===== src/rtl/fsm_mux_pkg.sv =====
// Shared types and defaults for the deterministic stochastic-number generator.
package fsm_mux_pkg;

    typedef enum logic {
        IDLE = 1'b0,
        RUN  = 1'b1
    } fsm_mux_state_e;

    localparam int N_BITS_DEF = 4;

endpackage


===== src/rtl/fsm_mux_sel.sv =====
// Priority MUX: the lowest set bit k of cnt selects x[N_BITS-1-k]; cnt==0 selects 0.
module fsm_mux_sel
    import fsm_mux_pkg::*;
#(
    parameter int N_BITS = N_BITS_DEF
) (
    input  logic [N_BITS-1:0] cnt_i,
    input  logic [N_BITS-1:0] x_i,
    output logic              sel_o
);

    logic [N_BITS-1:0] seen;     // seen[gi]: some cnt bit below gi is set
    logic [N_BITS-1:0] lowest;   // one-hot lowest set bit of cnt
    logic [N_BITS-1:0] x_rev;    // x bit-reversed so that lowest[k] lines up with x[N_BITS-1-k]

    assign seen[0] = 1'b0;

    generate
        for (genvar gi = 1; gi < N_BITS; gi++) begin : g_seen
            assign seen[gi] = seen[gi-1] | cnt_i[gi-1];
        end
        for (genvar gi = 0; gi < N_BITS; gi++) begin : g_pick
            assign lowest[gi] = cnt_i[gi] & ~seen[gi];
            assign x_rev[gi]  = x_i[N_BITS-1-gi];
        end
    endgenerate

    assign sel_o = |(lowest & x_rev);

endmodule


===== src/rtl/fsm_mux.sv =====
// Stochastic-number generator: free-running counter plus priority MUX turns a binary value into a unipolar bitstream.
module fsm_mux
    import fsm_mux_pkg::*;
#(
    parameter int N_BITS = N_BITS_DEF
) (
    input  logic              i_clk_fsm_mux,
    input  logic              i_rst_fsm_mux,
    input  logic [N_BITS-1:0] i_x_bn,
    input  logic              i_start_fsm_mux,
    input  logic              i_stop_fsm_mux,
    output logic              o_sn_bit
);

    fsm_mux_state_e    state_q, state_d;
    logic [N_BITS-1:0] cnt_q, cnt_d;
    logic [N_BITS-1:0] x_q, x_d;
    logic              sel;

    // Start beats stop; a start while running restarts the stream with the new value.
    always_comb begin
        state_d = state_q;
        cnt_d   = cnt_q;
        x_d     = x_q;
        if (i_start_fsm_mux) begin
            state_d = RUN;
            cnt_d   = '0;
            x_d     = i_x_bn;
        end else if (i_stop_fsm_mux) begin
            state_d = IDLE;
            cnt_d   = '0;
        end else if (state_q == RUN) begin
            cnt_d = cnt_q + 1'b1;
        end
    end

    always_ff @(posedge i_clk_fsm_mux) begin
        if (i_rst_fsm_mux) begin
            state_q <= IDLE;
            cnt_q   <= '0;
            x_q     <= '0;
        end else begin
            state_q <= state_d;
            cnt_q   <= cnt_d;
            x_q     <= x_d;
        end
    end

    fsm_mux_sel #(
        .N_BITS (N_BITS)
    ) u_sel (
        .cnt_i (cnt_q),
        .x_i   (x_q),
        .sel_o (sel)
    );

    assign o_sn_bit = (state_q == RUN) & sel;

endmodule


===== config.mk =====
export PLATFORM = ihp-sg13g2
export DESIGN_NAME = fsm_mux
export DESIGN_NICKNAME = d
export VERILOG_FILES = /design/src/rtl/fsm_mux_pkg.sv /design/src/rtl/fsm_mux_sel.sv /design/src/rtl/fsm_mux.sv
export SDC_FILE = /design/constraint.sdc
export NUM_CORES = 1
export LEC_CHECK = 0
export ABC_CLOCK_PERIOD_IN_PS = 800
export BUFFER_PORTS_ARGS = -buffer_cell sg13g2_buf_2
export CAP_MARGIN = 10
export CORE_AREA = 18 18 81 84
export DETAILED_ROUTE_END_ITERATION = 10
export DIE_AREA = 0 0 99 102
export PLACE_DENSITY = 0.46
export SKIP_LAST_GASP = 1
export SLEW_MARGIN = 20
export SYNTH_ARGS = -nofsm -noshare
export SYNTH_HDL_FRONTEND = slang
export SYNTH_SLANG_ARGS = --single-unit

===== constraint.sdc =====
create_clock -name i_clk_fsm_mux -period 0.8 [get_ports i_clk_fsm_mux]
set_clock_uncertainty 0.05 [all_clocks]
set_input_delay 0.16 -clock i_clk_fsm_mux [delete_from_list [all_inputs] [get_ports i_clk_fsm_mux]]
set_output_delay 0.16 -clock i_clk_fsm_mux [all_outputs]
set_load 0.02 [all_outputs]

-- Word level (Yosys, flattened, before mapping)
Index checks and enable logic that the tools add are counted.
Widths: inputs -> output; s select.
- output and inout bits: 1
- flip-flop bits (word level): 9
- input bits: 8
- muxes and demuxes: 2
- add/sub/neg operators: 1
- bitwise operators: 10
- reduce and logical (&&, ||, !) cells: 3
- operators with widths (operator ; count):
    $add 4x1->4 const B ; 1
    $and 1x1->1 ; 4
    $and 4x4->4 ; 1
    $reduce_or 4->1 ; 1
    $not 1->1 ; 3
    $reduce_or 3->1 ; 1
    $mux 1 ; 2
    $or 1x1->1 ; 2
    $reduce_bool 2->1 ; 1

-- Logic depth before layout (Yosys ltp)
Gate-level depths: netlist of run 1.
- depth in word-level cells: 7
- gate-level depth with buffers: 3
- depth with buffers taken out: 3

-- Modules after synthesis
A second synthesis of run 1 with hierarchy kept.
- cell total of the unflattened synthesis: 46
- area total of the unflattened synthesis: 794.7 um^2
- by module, submodules not included (module ; cells each ; times used ; area each (um^2)):
    fsm_mux ; 39 ; 1 ; 733.0
    fsm_mux_sel ; 7 ; 1 ; 61.7

-- Least setup slack after synthesis of run 1
No wires, ideal clock.
- kind: reg-to-output
- from: register cnt_q[3]
- to: output port o_sn_bit
- cell stages (with the launch flop): 4
- arrival time: 617 ps
- slack: -27 ps
- cell sequence: dfrbpq_1 > nor2b_1 > a22oi_1 > a221oi_1
- word-level cells in the longest chain between the ends: 4
- ends and longest elaborated chain (what ; RTL line ; RTL):
    from (decl) ; fsm_mux.sv:16 ; logic [N_BITS-1:0] cnt_q, cnt_d;
    from (signal assigned) ; fsm_mux.sv:44 ; cnt_q <= cnt_d;
    $and 1x1->1 ; fsm_mux_sel.sv:23 ; assign lowest[gi] = cnt_i[gi] & ~seen[gi];
    $and 4x4->4 ; fsm_mux_sel.sv:28 ; assign sel_o = |(lowest & x_rev);
    $reduce_or 4->1 ; fsm_mux_sel.sv:28 ;
    $and 1x1->1 ; fsm_mux.sv:57 ; assign o_sn_bit = (state_q == RUN) & sel;
    to (decl) ; fsm_mux.sv:12 ; output logic o_sn_bit
No other way between the ends.

-- Worst setup path after layout of run 1
Same ends and word-level chain as after synthesis.

==> implementation parameters, run 1 <==
Parameter                              Value

Route
  Total number of vias ... 340
  Routed Metal2 length ... 696 um
  Metal4 WL post-DR ... 0 um
  Initial drt markers ... 2
  Ratio of routed vias to standard cells ... 4.658
  Routed Metal3 length ... 597 um
  Post-route antenna net violation count ... 0
  Total routed wirelength ... 1294 um
  Post-DR wirelength/cell ... 17.73 um
  1st-pass router iterations ... 2
  Remaining routing DRC violations ... 0

Power and ir drop
  Switch Pwr ... 0.1248 mW
  Post-layout total power ... 0.8491 mW
  Reg power frac ... 0.741
  Share of total power consumed by net switching ... 0.1470
  Share of total power in the clock network ... 0.203
  P_int ... 0.7241 mW
  Static leakage ... 189.8 nW
  Power density normalized to cell area ... 847.8 nW/um^2
  IR Drop Worst-Case VDD ... 3568 uV
  Combinational group share of total power ... 0.055

STA
  Period Utilization, post-route ... 1.235
  Highest Clock Rate ... 1012 MHz
  Max-slew headroom at the worst pin ... 0.9535
  Worst Max-Slew Pin Slew ... 0.1166 ns
  RSZ-0062 raised after global routing ... true
  Time the worst path needs with I/O delays and setup ... 0.9881 ns
  Endpoints failing hold ... 0
  Setup total negative slack ... -0.1881 ns
  Pins over their fanout limit ... 0
  Final worst-path setup slack ... -0.1881 ns
  Number of max-slew violations in the final report ... 0
  Finish-stage setup viols ... 1

Cells and area
  Net total in the final layout ... 82
  Proportion of layout cells with a drive suffix above 1 ... 0.2329
  Post-layout instance count excluding filler cells ... 73
  Antenna Diode Count ... 0
  Relative area change from synthesis to final layout ... 27.19%
  Count of filler cells inserted in the layout ... 287

Yosys
  Leading cell types by total area after synthesis ... sg13g2_dfrbpq_1 (56%), sg13g2_nor2_1 (6.5%), sg13g2_a21oi_1 (5.8%)
  Dominant combinational cell family by area after synthesis ... simple AND/OR/NAND/NOR gates
  Mean post-synth cell area ... 17.50 sq um
  Biggest area consumer among synthesized cells ... sg13g2_dfrbpq_1
  Number of instances in the synthesized netlist ... 45
  Fraction of synthesized cell area in xor and xnor cells ... 0.07374
  Top cells by count, synth ... sg13g2_dfrbpq_1 (9), sg13g2_nor2_1 (7), sg13g2_a21oi_1 (5), sg13g2_nand2_1 (5), sg13g2_nand2b_1 (4)
  Flip-flop and latch count after synthesis ... 9
  Fraction of the mapped netlist area in compound gates ... 0.1013
  Top-area cell type share of the netlist area ... 0.5599
  Number of warnings printed during yosys synthesis ... 1
  Top-count cell post-synth ... sg13g2_dfrbpq_1
  Proportion of synthesized chip area in sequential cells ... 0.5599
  Post-synth design cell area ... 787.5 sq um
  Most common flop cell mapped by yosys ... sg13g2_dfrbpq_1
  Unique masters post-synth ... 17
  Area fraction in and, or, nand and nor cells after synthesis ... 0.2120
  Multiplexer share of the synthesized area ... 0

GRT
  Global-route wire length before repair ... 2073 um
  Vias in the first global route ... 359
  Combined global-route utilization of all metal layers ... 0.02065
  Antenna violations before repair ... 0
  Remaining Overflow, GRT ... 0
  Largest net degree at the start of global routing ... 7

Setup path
  Crit-path max FO ... 2
  Data required time of the worst path ... 0.59 ns
  Crit end category ... output pin
  Signal arrival time at the worst endpoint ... 0.78 ns
  Nature of the critical path startpoint ... register
  Type of the worst setup path ... register to output pin

Floorplanning
  Ports placed on the boundary ... 9
  Site Rows ... 17
  Area enclosed by the die boundary ... 10100 sq um
  Effective utilization at floorplan ... 0.1964
  Placeable core region ... 4010 sq um
  Die extent in y ... 102 um
  Tap Cells ... 0
  Width of the die ... 99 um

Run status
  Outcome ... finished with violations
  Violations in the final reports ... negative setup slack

Clock tree
  Clock buffer depth ... 2
  CTS buffer count ... 3
  TritonCTS clock tree ... built
  Clock latency at the later pin of the worst-skew pair ... 0.15 ns
  H-tree level count ... 1
  CTS root buffer ... sg13g2_buf_2
  Number of clock sinks ... 9
  Clock-pin transition on the worst setup and hold timing paths ... 0.05 ns

Placed design
  I/O Buffers ... 8
  Detail Placement HPWL ... 1044 um
  Weighted congestion reported at the end of routability-driven placement ... 0.4871
  Cell count after placement ... 67

Min path
  Path type of the worst min-delay path ... input port to register

Job
  MaxCap Viol Count ... 0
## what timing repair did
action	CTS	global route
setup buffers	0	2
gates resized for setup	0	4
pin swaps	1	2
hold buffers	0	0
hold endpoints to repair	0	0
endpoints found under the setup margin	2	4
gates cloned	0	0
## layout make-up
| cell class | count | area, sq um | share of cell area |
|---|---|---|---|
| tie cells | 9 | 65.32 | 0.06522 |
| repair buffers | 17 | 141.5 | 0.1413 |
| clock buffers | 3 | 27.22 | 0.02717 |
| clock inverters | 1 | 5.443 | 0.005435 |
| flip-flops and latches | 9 | 446.3 | 0.4457 |
| multi-input cells | 32 | 304.8 | 0.3043 |
| inverters | 2 | 10.89 | 0.01087 |
## per-stage QoR
step / hold WS, ns / cell area, sq um / worst slack [ns] / util
after global placement: 0.2453 / 947.1 / -0.00005157 / 0.2362
after CTS: 0.1164 / 979.8 / -0.2019 / 0.2443
after global routing: 0.1129 / 1002 / -0.2535 / 0.2498
final: 0.1229 / 1002 / -0.1881 / 0.2498
after detailed placement: 0.2522 / 947.1 / -0.009205 / 0.2362
after floorplan: 0.1627 / 845.5 / -0.01611 / -
## cells by family after synthesis
kind of cell	Yosys count
buffers and inverters	3
AO/OA/AOI/OAI	8
other	1
flip-flops	9
AND/OR/NAND/NOR	20
XOR/XNOR	4
## registers in the layout, summed over array words and instances (netlist names)
register	cells
state_q	1
cnt_q	4
x_q	4
## worst max-delay path: stages, from the launching register on
cell and delay (ns):
sg13g2_dfrbpq_1 0.19, sg13g2_nor2b_1 0.10, sg13g2_a22oi_1 0.06, sg13g2_a221oi_1 0.15, sg13g2_buf_2 0.14
## worst paths after layout
check / startpoint / to / slack (ns) / cells past startpoint
hold reg to reg: x_q[0] / x_q[0] / 0.26 / 2
setup / recovery: cnt_q[3] / o_sn_bit / -0.19 / 4
setup reg to reg: cnt_q[1] / cnt_q[2] / 0 / 5
hold / removal: i_x_bn[1] / x_q[1] / 0.12 / 3
## power groups by stage
stage	combinational [mW]	clock (mW)	sequential, mW
after floorplan	0.0286	0	0.636
after global placement	0.0462	0	0.638
after CTS	0.0469	0.184	0.628
final	0.0468	0.173	0.630
after global routing	0.0531	0.206	0.629
after detailed placement	0.0468	0	0.638
## metal layers
metal   GRT usage  part of all wire
Metal5          0                 0
Metal4          0                 0
Metal3    0.03456              0.46
Metal2    0.04937              0.54
## placed cells by master, fill, tap and decap left out
cell type and count:
sg13g2_nand4_1 1, sg13g2_o21ai_1 1, sg13g2_nand2b_1 4, sg13g2_xnor2_1 1, sg13g2_buf_1 7, sg13g2_a221oi_1 1
sg13g2_a21oi_1 5, sg13g2_nand3_1 1, sg13g2_buf_2 13, sg13g2_xor2_1 3, sg13g2_dfrbpq_2 3, sg13g2_inv_1 3
sg13g2_tiehi 9, sg13g2_nor2b_1 1, sg13g2_dfrbpq_1 6, sg13g2_a22oi_1 1, sg13g2_nor2_1 7, sg13g2_nand2_1 5
sg13g2_or3_2 1
Power figures use the tool's default switching activity.
==> inputs of run 2 (changes only) <==
--- a/config.mk
+++ b/config.mk
@@ -8,11 +8,10 @@
 export ABC_CLOCK_PERIOD_IN_PS = 800
 export BUFFER_PORTS_ARGS = -buffer_cell sg13g2_buf_2
 export CAP_MARGIN = 10
-export CORE_AREA = 18 18 81 84
+export CORE_AREA = 24 24 87 90
 export DETAILED_ROUTE_END_ITERATION = 10
-export DIE_AREA = 0 0 99 102
+export DIE_AREA = 0 0 111 114
 export PLACE_DENSITY = 0.46
-export SKIP_LAST_GASP = 1
 export SLEW_MARGIN = 20
 export SYNTH_ARGS = -nofsm -noshare
 export SYNTH_HDL_FRONTEND = slang
==> implementation parameters, run 2 (synthesized netlist as in run 1, its figures left out) <==
Parameter                              Value

Route
  Post-DR wirelength/cell ... 18.28 um (+3.1%)
  Total routed wirelength ... 1316 um (+1.7%)
  Total number of vias ... 332 (-2.4%)
  Post-route antenna net violation count ... 0 (unchanged)
  Remaining routing DRC violations ... 0 (unchanged)
  Initial drt markers ... 16 (+14)
  1st-pass router iterations ... 2 (unchanged)
  Ratio of routed vias to standard cells ... 4.611 (-1.0%)

Cells and area
  Relative area change from synthesis to final layout ... 28.80%
  Net total in the final layout ... 81 (-1.2%)
  Most frequent cells in the layout ... sg13g2_buf_2 (13), sg13g2_tiehi (9), sg13g2_nor2_1 (7)
  Antenna Diode Count ... 0 (unchanged)
  Most common library cell in the layout ignoring fill and taps ... sg13g2_buf_2
  Proportion of layout cells with a drive suffix above 1 ... 0.2639 (+0.03101)
  Biggest regs ... cnt_q x4, x_q x4, state_q x1

STA
  Endpoints failing hold ... 0 (unchanged)
  Finish-stage setup viols ... 2 (+1)
  Number of max-slew violations in the final report ... 0 (unchanged)
  Max-slew headroom at the worst pin ... 0.9534 (about the same)
  Worst Max-Slew Pin Slew ... 0.1167 ns (+0.0001485 ns)
  Period Utilization, post-route ... 1.219 (-0.01570)
  RSZ-0062 raised after global routing ... true
  Pins over their fanout limit ... 0 (unchanged)
  Highest Clock Rate ... 1025 MHz (+1.3%)
  Final worst-path setup slack ... -0.1756 ns (+0.01256 ns)
  Worst Hold Margin ... 0.1206 ns (-0.002373 ns)
  Time the worst path needs with I/O delays and setup ... 0.9756 ns (-0.01256 ns)

Floorplanning
  Tap Cells ... 0 (unchanged)
  Placeable core region ... 3803 sq um (-5.2%)
  Effective utilization at floorplan ... 0.2071 (+0.01068)
  Width of the die ... 111 um (+12%)
  Ports placed on the boundary ... 9 (unchanged)
  Area enclosed by the die boundary ... 12650 sq um (+25%)
  Site Rows ... 16 (-1)
  Die extent in y ... 114 um (+12%)

Power and ir drop
  Switch Pwr ... 0.1243 mW (-0.44%)
  Share of total power in the clock network ... 0.203 (about the same)
  Power density normalized to cell area ... 836.8 nW/um^2 (-1.3%)
  Static leakage ... 173.4 nW (-8.6%)
  Combinational group share of total power ... 0.056 (about the same)
  Post-layout total power ... 0.8487 mW (about the same)
  IR Drop Worst-Case VDD ... 5337 uV (+50%)
  Share of total power consumed by net switching ... 0.1464 (-0.0005681)
  Reg power frac ... 0.741 (about the same)
  P_int ... 0.7242 mW (about the same)

Setup path
  Nature of the critical path startpoint ... register
  Setup slack, reg-to-reg ... -0.03 ns (-0.03 ns)
  Type of the worst setup path ... register to output pin
  Data required time of the worst path ... 0.59 ns (about the same)
  Crit end category ... output pin
  Crit-path max FO ... 2 (unchanged)
  Signal arrival time at the worst endpoint ... 0.77 ns (about the same)

GRT
  Remaining Overflow, GRT ... 0 (unchanged)
  Layer carrying the most global-route usage ... Metal2
  GRT Metal4 Usage ... 0 (unchanged)
  Global-route wire length before repair ... 2152 um (+3.8%)
  Antenna violations before repair ... 0 (unchanged)
  Combined global-route utilization of all metal layers ... 0.01693 (-0.003724)
  Vias in the first global route ... 390 (+8.6%)
  Metal2 track utilization from global routing ... 0.03471 (-0.01466)
  GR Util Metal3 ... 0.03296 (-0.001596)
  Largest net degree at the start of global routing ... 8 (+1)

Min path
  Path type of the worst min-delay path ... input port to register

Placed design
  I/O Buffers ... 8 (unchanged)
  Detail Placement HPWL ... 1053 um (+0.88%)
  Post-place setup slack ... -0.009677 ns (-0.0004717 ns)
  Weighted congestion reported at the end of routability-driven placement ... 0.4628 (-5.0%)

Clock tree
  CTS root buffer ... sg13g2_buf_2
  TritonCTS clock tree ... built
  CTS buffer count ... 3 (unchanged)
  Hold_buf cts ... 0 (unchanged)
  Number of clock sinks ... 9 (unchanged)
  Clock latency at the later pin of the worst-skew pair ... 0.16 ns (about the same)
  H-tree level count ... 1 (unchanged)
  Clock-pin transition on the worst setup and hold timing paths ... 0.06 ns (about the same)
  Clock buffer depth ... 2 (unchanged)

Run status
  Violations in the final reports ... negative setup slack
  Outcome ... finished with violations

Job
  MaxCap Viol Count ... 0 (unchanged)
-- run 2: final timing paths --
check             startpoint  endpoint  cells past startpoint
setup / recovery    cnt_q[3]  o_sn_bit                      4
hold / removal     i_x_bn[3]    x_q[3]                      3
setup reg to reg    cnt_q[2]  cnt_q[3]                      5
hold reg to reg       x_q[2]    x_q[2]                      2
-- run 2: layout make-up --
type                    instances  area [sq um]
tie cells                       9         65.32
flip-flops and latches          9         446.3
clock inverters                 1         5.443
fillers                       283          2789
repair buffers                 16         150.6
multi-input cells              32         308.4
clock buffers                   3         27.22
inverters                       2         10.89
-- run 2: power by group through the flow --
stage	combinational, mW	clock, mW	sequential [mW]
final	0.0477	0.172	0.629
after global routing	0.0548	0.208	0.628
after CTS	0.0472	0.184	0.627
after detailed placement	0.0470	0	0.637
after global placement	0.0466	0	0.638
after floorplan	0.0286	0	0.636
-- run 2: metrics by stage --
step / util / cell area, sq um / TNS, ns / instances
detailed placement: 0.2490 / 947.1 / -0.009677 / 67
global route: 0.2667 / 1014 / -0.3984 / 72
floorplan: - / 845.5 / -0.01611 / 53
global placement: 0.2490 / 947.1 / 0 / 67
finish: 0.2667 / 1014 / -0.2083 / 72
CTS: 0.2576 / 979.8 / -0.2031 / 71
-- run 2: worst max-delay path, cell delays in order (launching register included) --
cell	delay, ns
sg13g2_dfrbpq_1	0.19
sg13g2_nor2b_2	0.09
sg13g2_a22oi_1	0.06
sg13g2_a221oi_1	0.14
sg13g2_buf_2	0.13
-- run 2: metal layers --
metal | wire (um) | share of wire | up-vias
Metal1 | - | - | 200
Metal2 | 623 | 0.47 | 130
Metal3 | 685 | 0.52 | 2
Metal4 | 6 | 0.0046 | 0
Metal5 | 0 | 0 | -
-- run 2: what timing repair did --
item	CTS	global route
cloned	0	0
endpoints found under the setup margin	2	3
resized for setup	0	7
setup buffers	0	1
pin swaps	1	2
==> inputs of run 3 (changes only) <==
--- a/config.mk
+++ b/config.mk
@@ -12,6 +12,7 @@
 export DETAILED_ROUTE_END_ITERATION = 10
 export DIE_AREA = 0 0 111 114
 export PLACE_DENSITY = 0.46
+export SKIP_LAST_GASP = 1
 export SLEW_MARGIN = 20
 export SYNTH_ARGS = -nofsm -noshare
 export SYNTH_HDL_FRONTEND = slang
==> implementation parameters, run 3 (synthesized netlist as in run 1, its figures left out) <==
Parameter                              Value

Setup path
  Type of the worst setup path ... register to output pin
  Nature of the critical path startpoint ... register
  Data required time of the worst path ... 0.59 ns (about the same)
  Setup slack, reg-to-reg ... -0.03 ns (about the same)
  Crit-path max FO ... 2 (unchanged)
  Signal arrival time at the worst endpoint ... 0.77 ns (about the same)
  Crit end category ... output pin

Power and ir drop
  Post-layout total power ... 0.8487 mW (about the same)
  IR Drop Worst-Case VDD ... 5338 uV (about the same)
  Power density normalized to cell area ... 839.8 nW/um^2 (+0.36%)
  Static leakage ... 173.7 nW (+0.18%)

STA
  Pins over their fanout limit ... 0 (unchanged)
  Max-slew headroom at the worst pin ... 0.9509 (-0.002539)
  Number of max-slew violations in the final report ... 0 (unchanged)
  Endpoints failing hold ... 0 (unchanged)
  Worst Max-Slew Pin Slew ... 0.1231 ns (+0.006366 ns)
  Time the worst path needs with I/O delays and setup ... 0.9789 ns (+0.003332 ns)
  RSZ-0062 raised after global routing ... true
  Worst Hold Margin ... 0.1206 ns (unchanged)
  Final worst-path setup slack ... -0.1789 ns (-0.003332 ns)
  Highest Clock Rate ... 1022 MHz (-0.34%)
  Period Utilization, post-route ... 1.224 (+0.004165)
  Finish-stage setup viols ... 2 (unchanged)

Route
  Post-DR wirelength/cell ... 18.19 um (-0.46%)
  1st-pass router iterations ... 2 (unchanged)
  Total number of vias ... 334 (+0.60%)
  Routed Metal3 length ... 687 um (+0.29%)
  Total routed wirelength ... 1310 um (-0.46%)
  Remaining routing DRC violations ... 0 (unchanged)
  Metal4 WL post-DR ... 6 um (unchanged)
  Routed Metal2 length ... 616 um (-1.1%)
  Initial drt markers ... 21 (+5)
  Ratio of routed vias to standard cells ... 4.639 (+0.60%)
  Post-route antenna net violation count ... 0 (unchanged)

Floorplanning
  Placeable core region ... 3803 sq um (unchanged)
  Effective utilization at floorplan ... 0.2071 (unchanged)
  Site Rows ... 16 (unchanged)
  Width of the die ... 111 um (unchanged)
  Tap Cells ... 0 (unchanged)
  Ports placed on the boundary ... 9 (unchanged)
  Area enclosed by the die boundary ... 12650 sq um (unchanged)
  Die extent in y ... 114 um (unchanged)

Clock tree
  Hold_buf cts ... 0 (unchanged)
  Clock-pin transition on the worst setup and hold timing paths ... 0.06 ns (about the same)
  CTS root buffer ... sg13g2_buf_2
  CTS buffer count ... 3 (unchanged)
  H-tree level count ... 1 (unchanged)
  Clock latency at the later pin of the worst-skew pair ... 0.16 ns (about the same)
  Clock buffer depth ... 2 (unchanged)
  TritonCTS clock tree ... built
  Number of clock sinks ... 9 (unchanged)

Run status
  Outcome ... finished with violations
  Violations in the final reports ... negative setup slack

Cells and area
  Count of filler cells inserted in the layout ... 282 (-0.35%)
  Net total in the final layout ... 81 (unchanged)
  Biggest regs ... cnt_q x4, x_q x4, state_q x1
  Relative area change from synthesis to final layout ... 28.34%
  Proportion of layout cells with a drive suffix above 1 ... 0.2500 (-0.01389)
  Most frequent cells in the layout ... sg13g2_buf_2 (13), sg13g2_tiehi (9), sg13g2_nor2_1 (7)
  Most common library cell in the layout ignoring fill and taps ... sg13g2_buf_2
  Antenna Diode Count ... 0 (unchanged)

GRT
  Global-route wire length before repair ... 2152 um (unchanged)
  Vias in the first global route ... 390 (unchanged)
  Remaining Overflow, GRT ... 0 (unchanged)
  Antenna violations before repair ... 0 (unchanged)
  Largest net degree at the start of global routing ... 8 (unchanged)
  Combined global-route utilization of all metal layers ... 0.01693 (unchanged)

Placed design
  I/O Buffers ... 8 (unchanged)
  Detail Placement HPWL ... 1053 um (unchanged)
  Weighted congestion reported at the end of routability-driven placement ... 0.4628 (unchanged)

Job
  MaxCap Viol Count ... 0 (unchanged)

Min path
  Path type of the worst min-delay path ... input port to register
-- run 3: changes by cell type in the layout (fill, tap and decap cells not counted) --
| cell | change |
|---|---|
| sg13g2_nor2b_1 | +1 |
| sg13g2_nor2b_2 | -1 |
-- run 3: power by group --
group / internal, mW / switching, mW / total, mW
registers: 0.622 / 0.00621 / 0.629
logic: 0.0237 / 0.0240 / 0.0477
clock network: 0.0781 / 0.0941 / 0.172
total: 0.724 / 0.124 / 0.849
-- run 3: metrics by stage --
stage / instance area (sq um) / instances / setup WS, ns / util / setup TNS (ns)
floorplan: 845.5 / 53 / -0.01611 / - / -0.01611
global placement: 947.1 / 67 / 0.005354 / 0.2490 / 0
detailed placement: 947.1 / 67 / -0.009677 / 0.2490 / -0.009677
CTS: 979.8 / 71 / -0.2031 / 0.2576 / -0.2031
global route: 1011 / 72 / -0.2626 / 0.2657 / -0.3901
finish: 1011 / 72 / -0.1789 / 0.2657 / -0.2111
-- run 3: critical path: stages (launching register included) --
cell	delay (ns)
sg13g2_dfrbpq_1	0.18
sg13g2_nor2b_1	0.09
sg13g2_a22oi_1	0.06
sg13g2_a221oi_1	0.14
sg13g2_buf_2	0.13
-- run 3: area by class of cell --
| type | instances | area, sq um | share of cell area |
|---|---|---|---|
| sequential | 9 | 446.3 | 0.4417 |
| multi-input combinational | 32 | 304.8 | 0.3016 |
| timing repair buffer | 16 | 150.6 | 0.1490 |
| tie | 9 | 65.32 | 0.06463 |
| clock buffer | 3 | 27.22 | 0.02693 |
| inverter | 2 | 10.89 | 0.01077 |
| clock inverter | 1 | 5.443 | 0.005386 |
-- run 3: repair_timing --
item                                   CTS  global route
endpoints found under the hold margin    0             0
gates resized for setup                  0             6
setup buffers                            0             1
setup endpoints to repair                2             3
pin swaps                                1             2
-- run 3: worst paths after layout --
kind / start / endpoint / cells past startpoint
max reg2reg: cnt_q[2] / cnt_q[3] / 5
min reg2reg: x_q[2] / x_q[2] / 2
min: i_x_bn[3] / x_q[3] / 3
max: cnt_q[3] / o_sn_bit / 4
-- run 3: layer usage --
| metal | share of wire | GRT usage |
|---|---|---|
| Metal5 | 0 | 0 |
| Metal2 | 0.47 | 0.03471 |
| Metal4 | 0.0046 | 0 |
| Metal3 | 0.52 | 0.03296 |
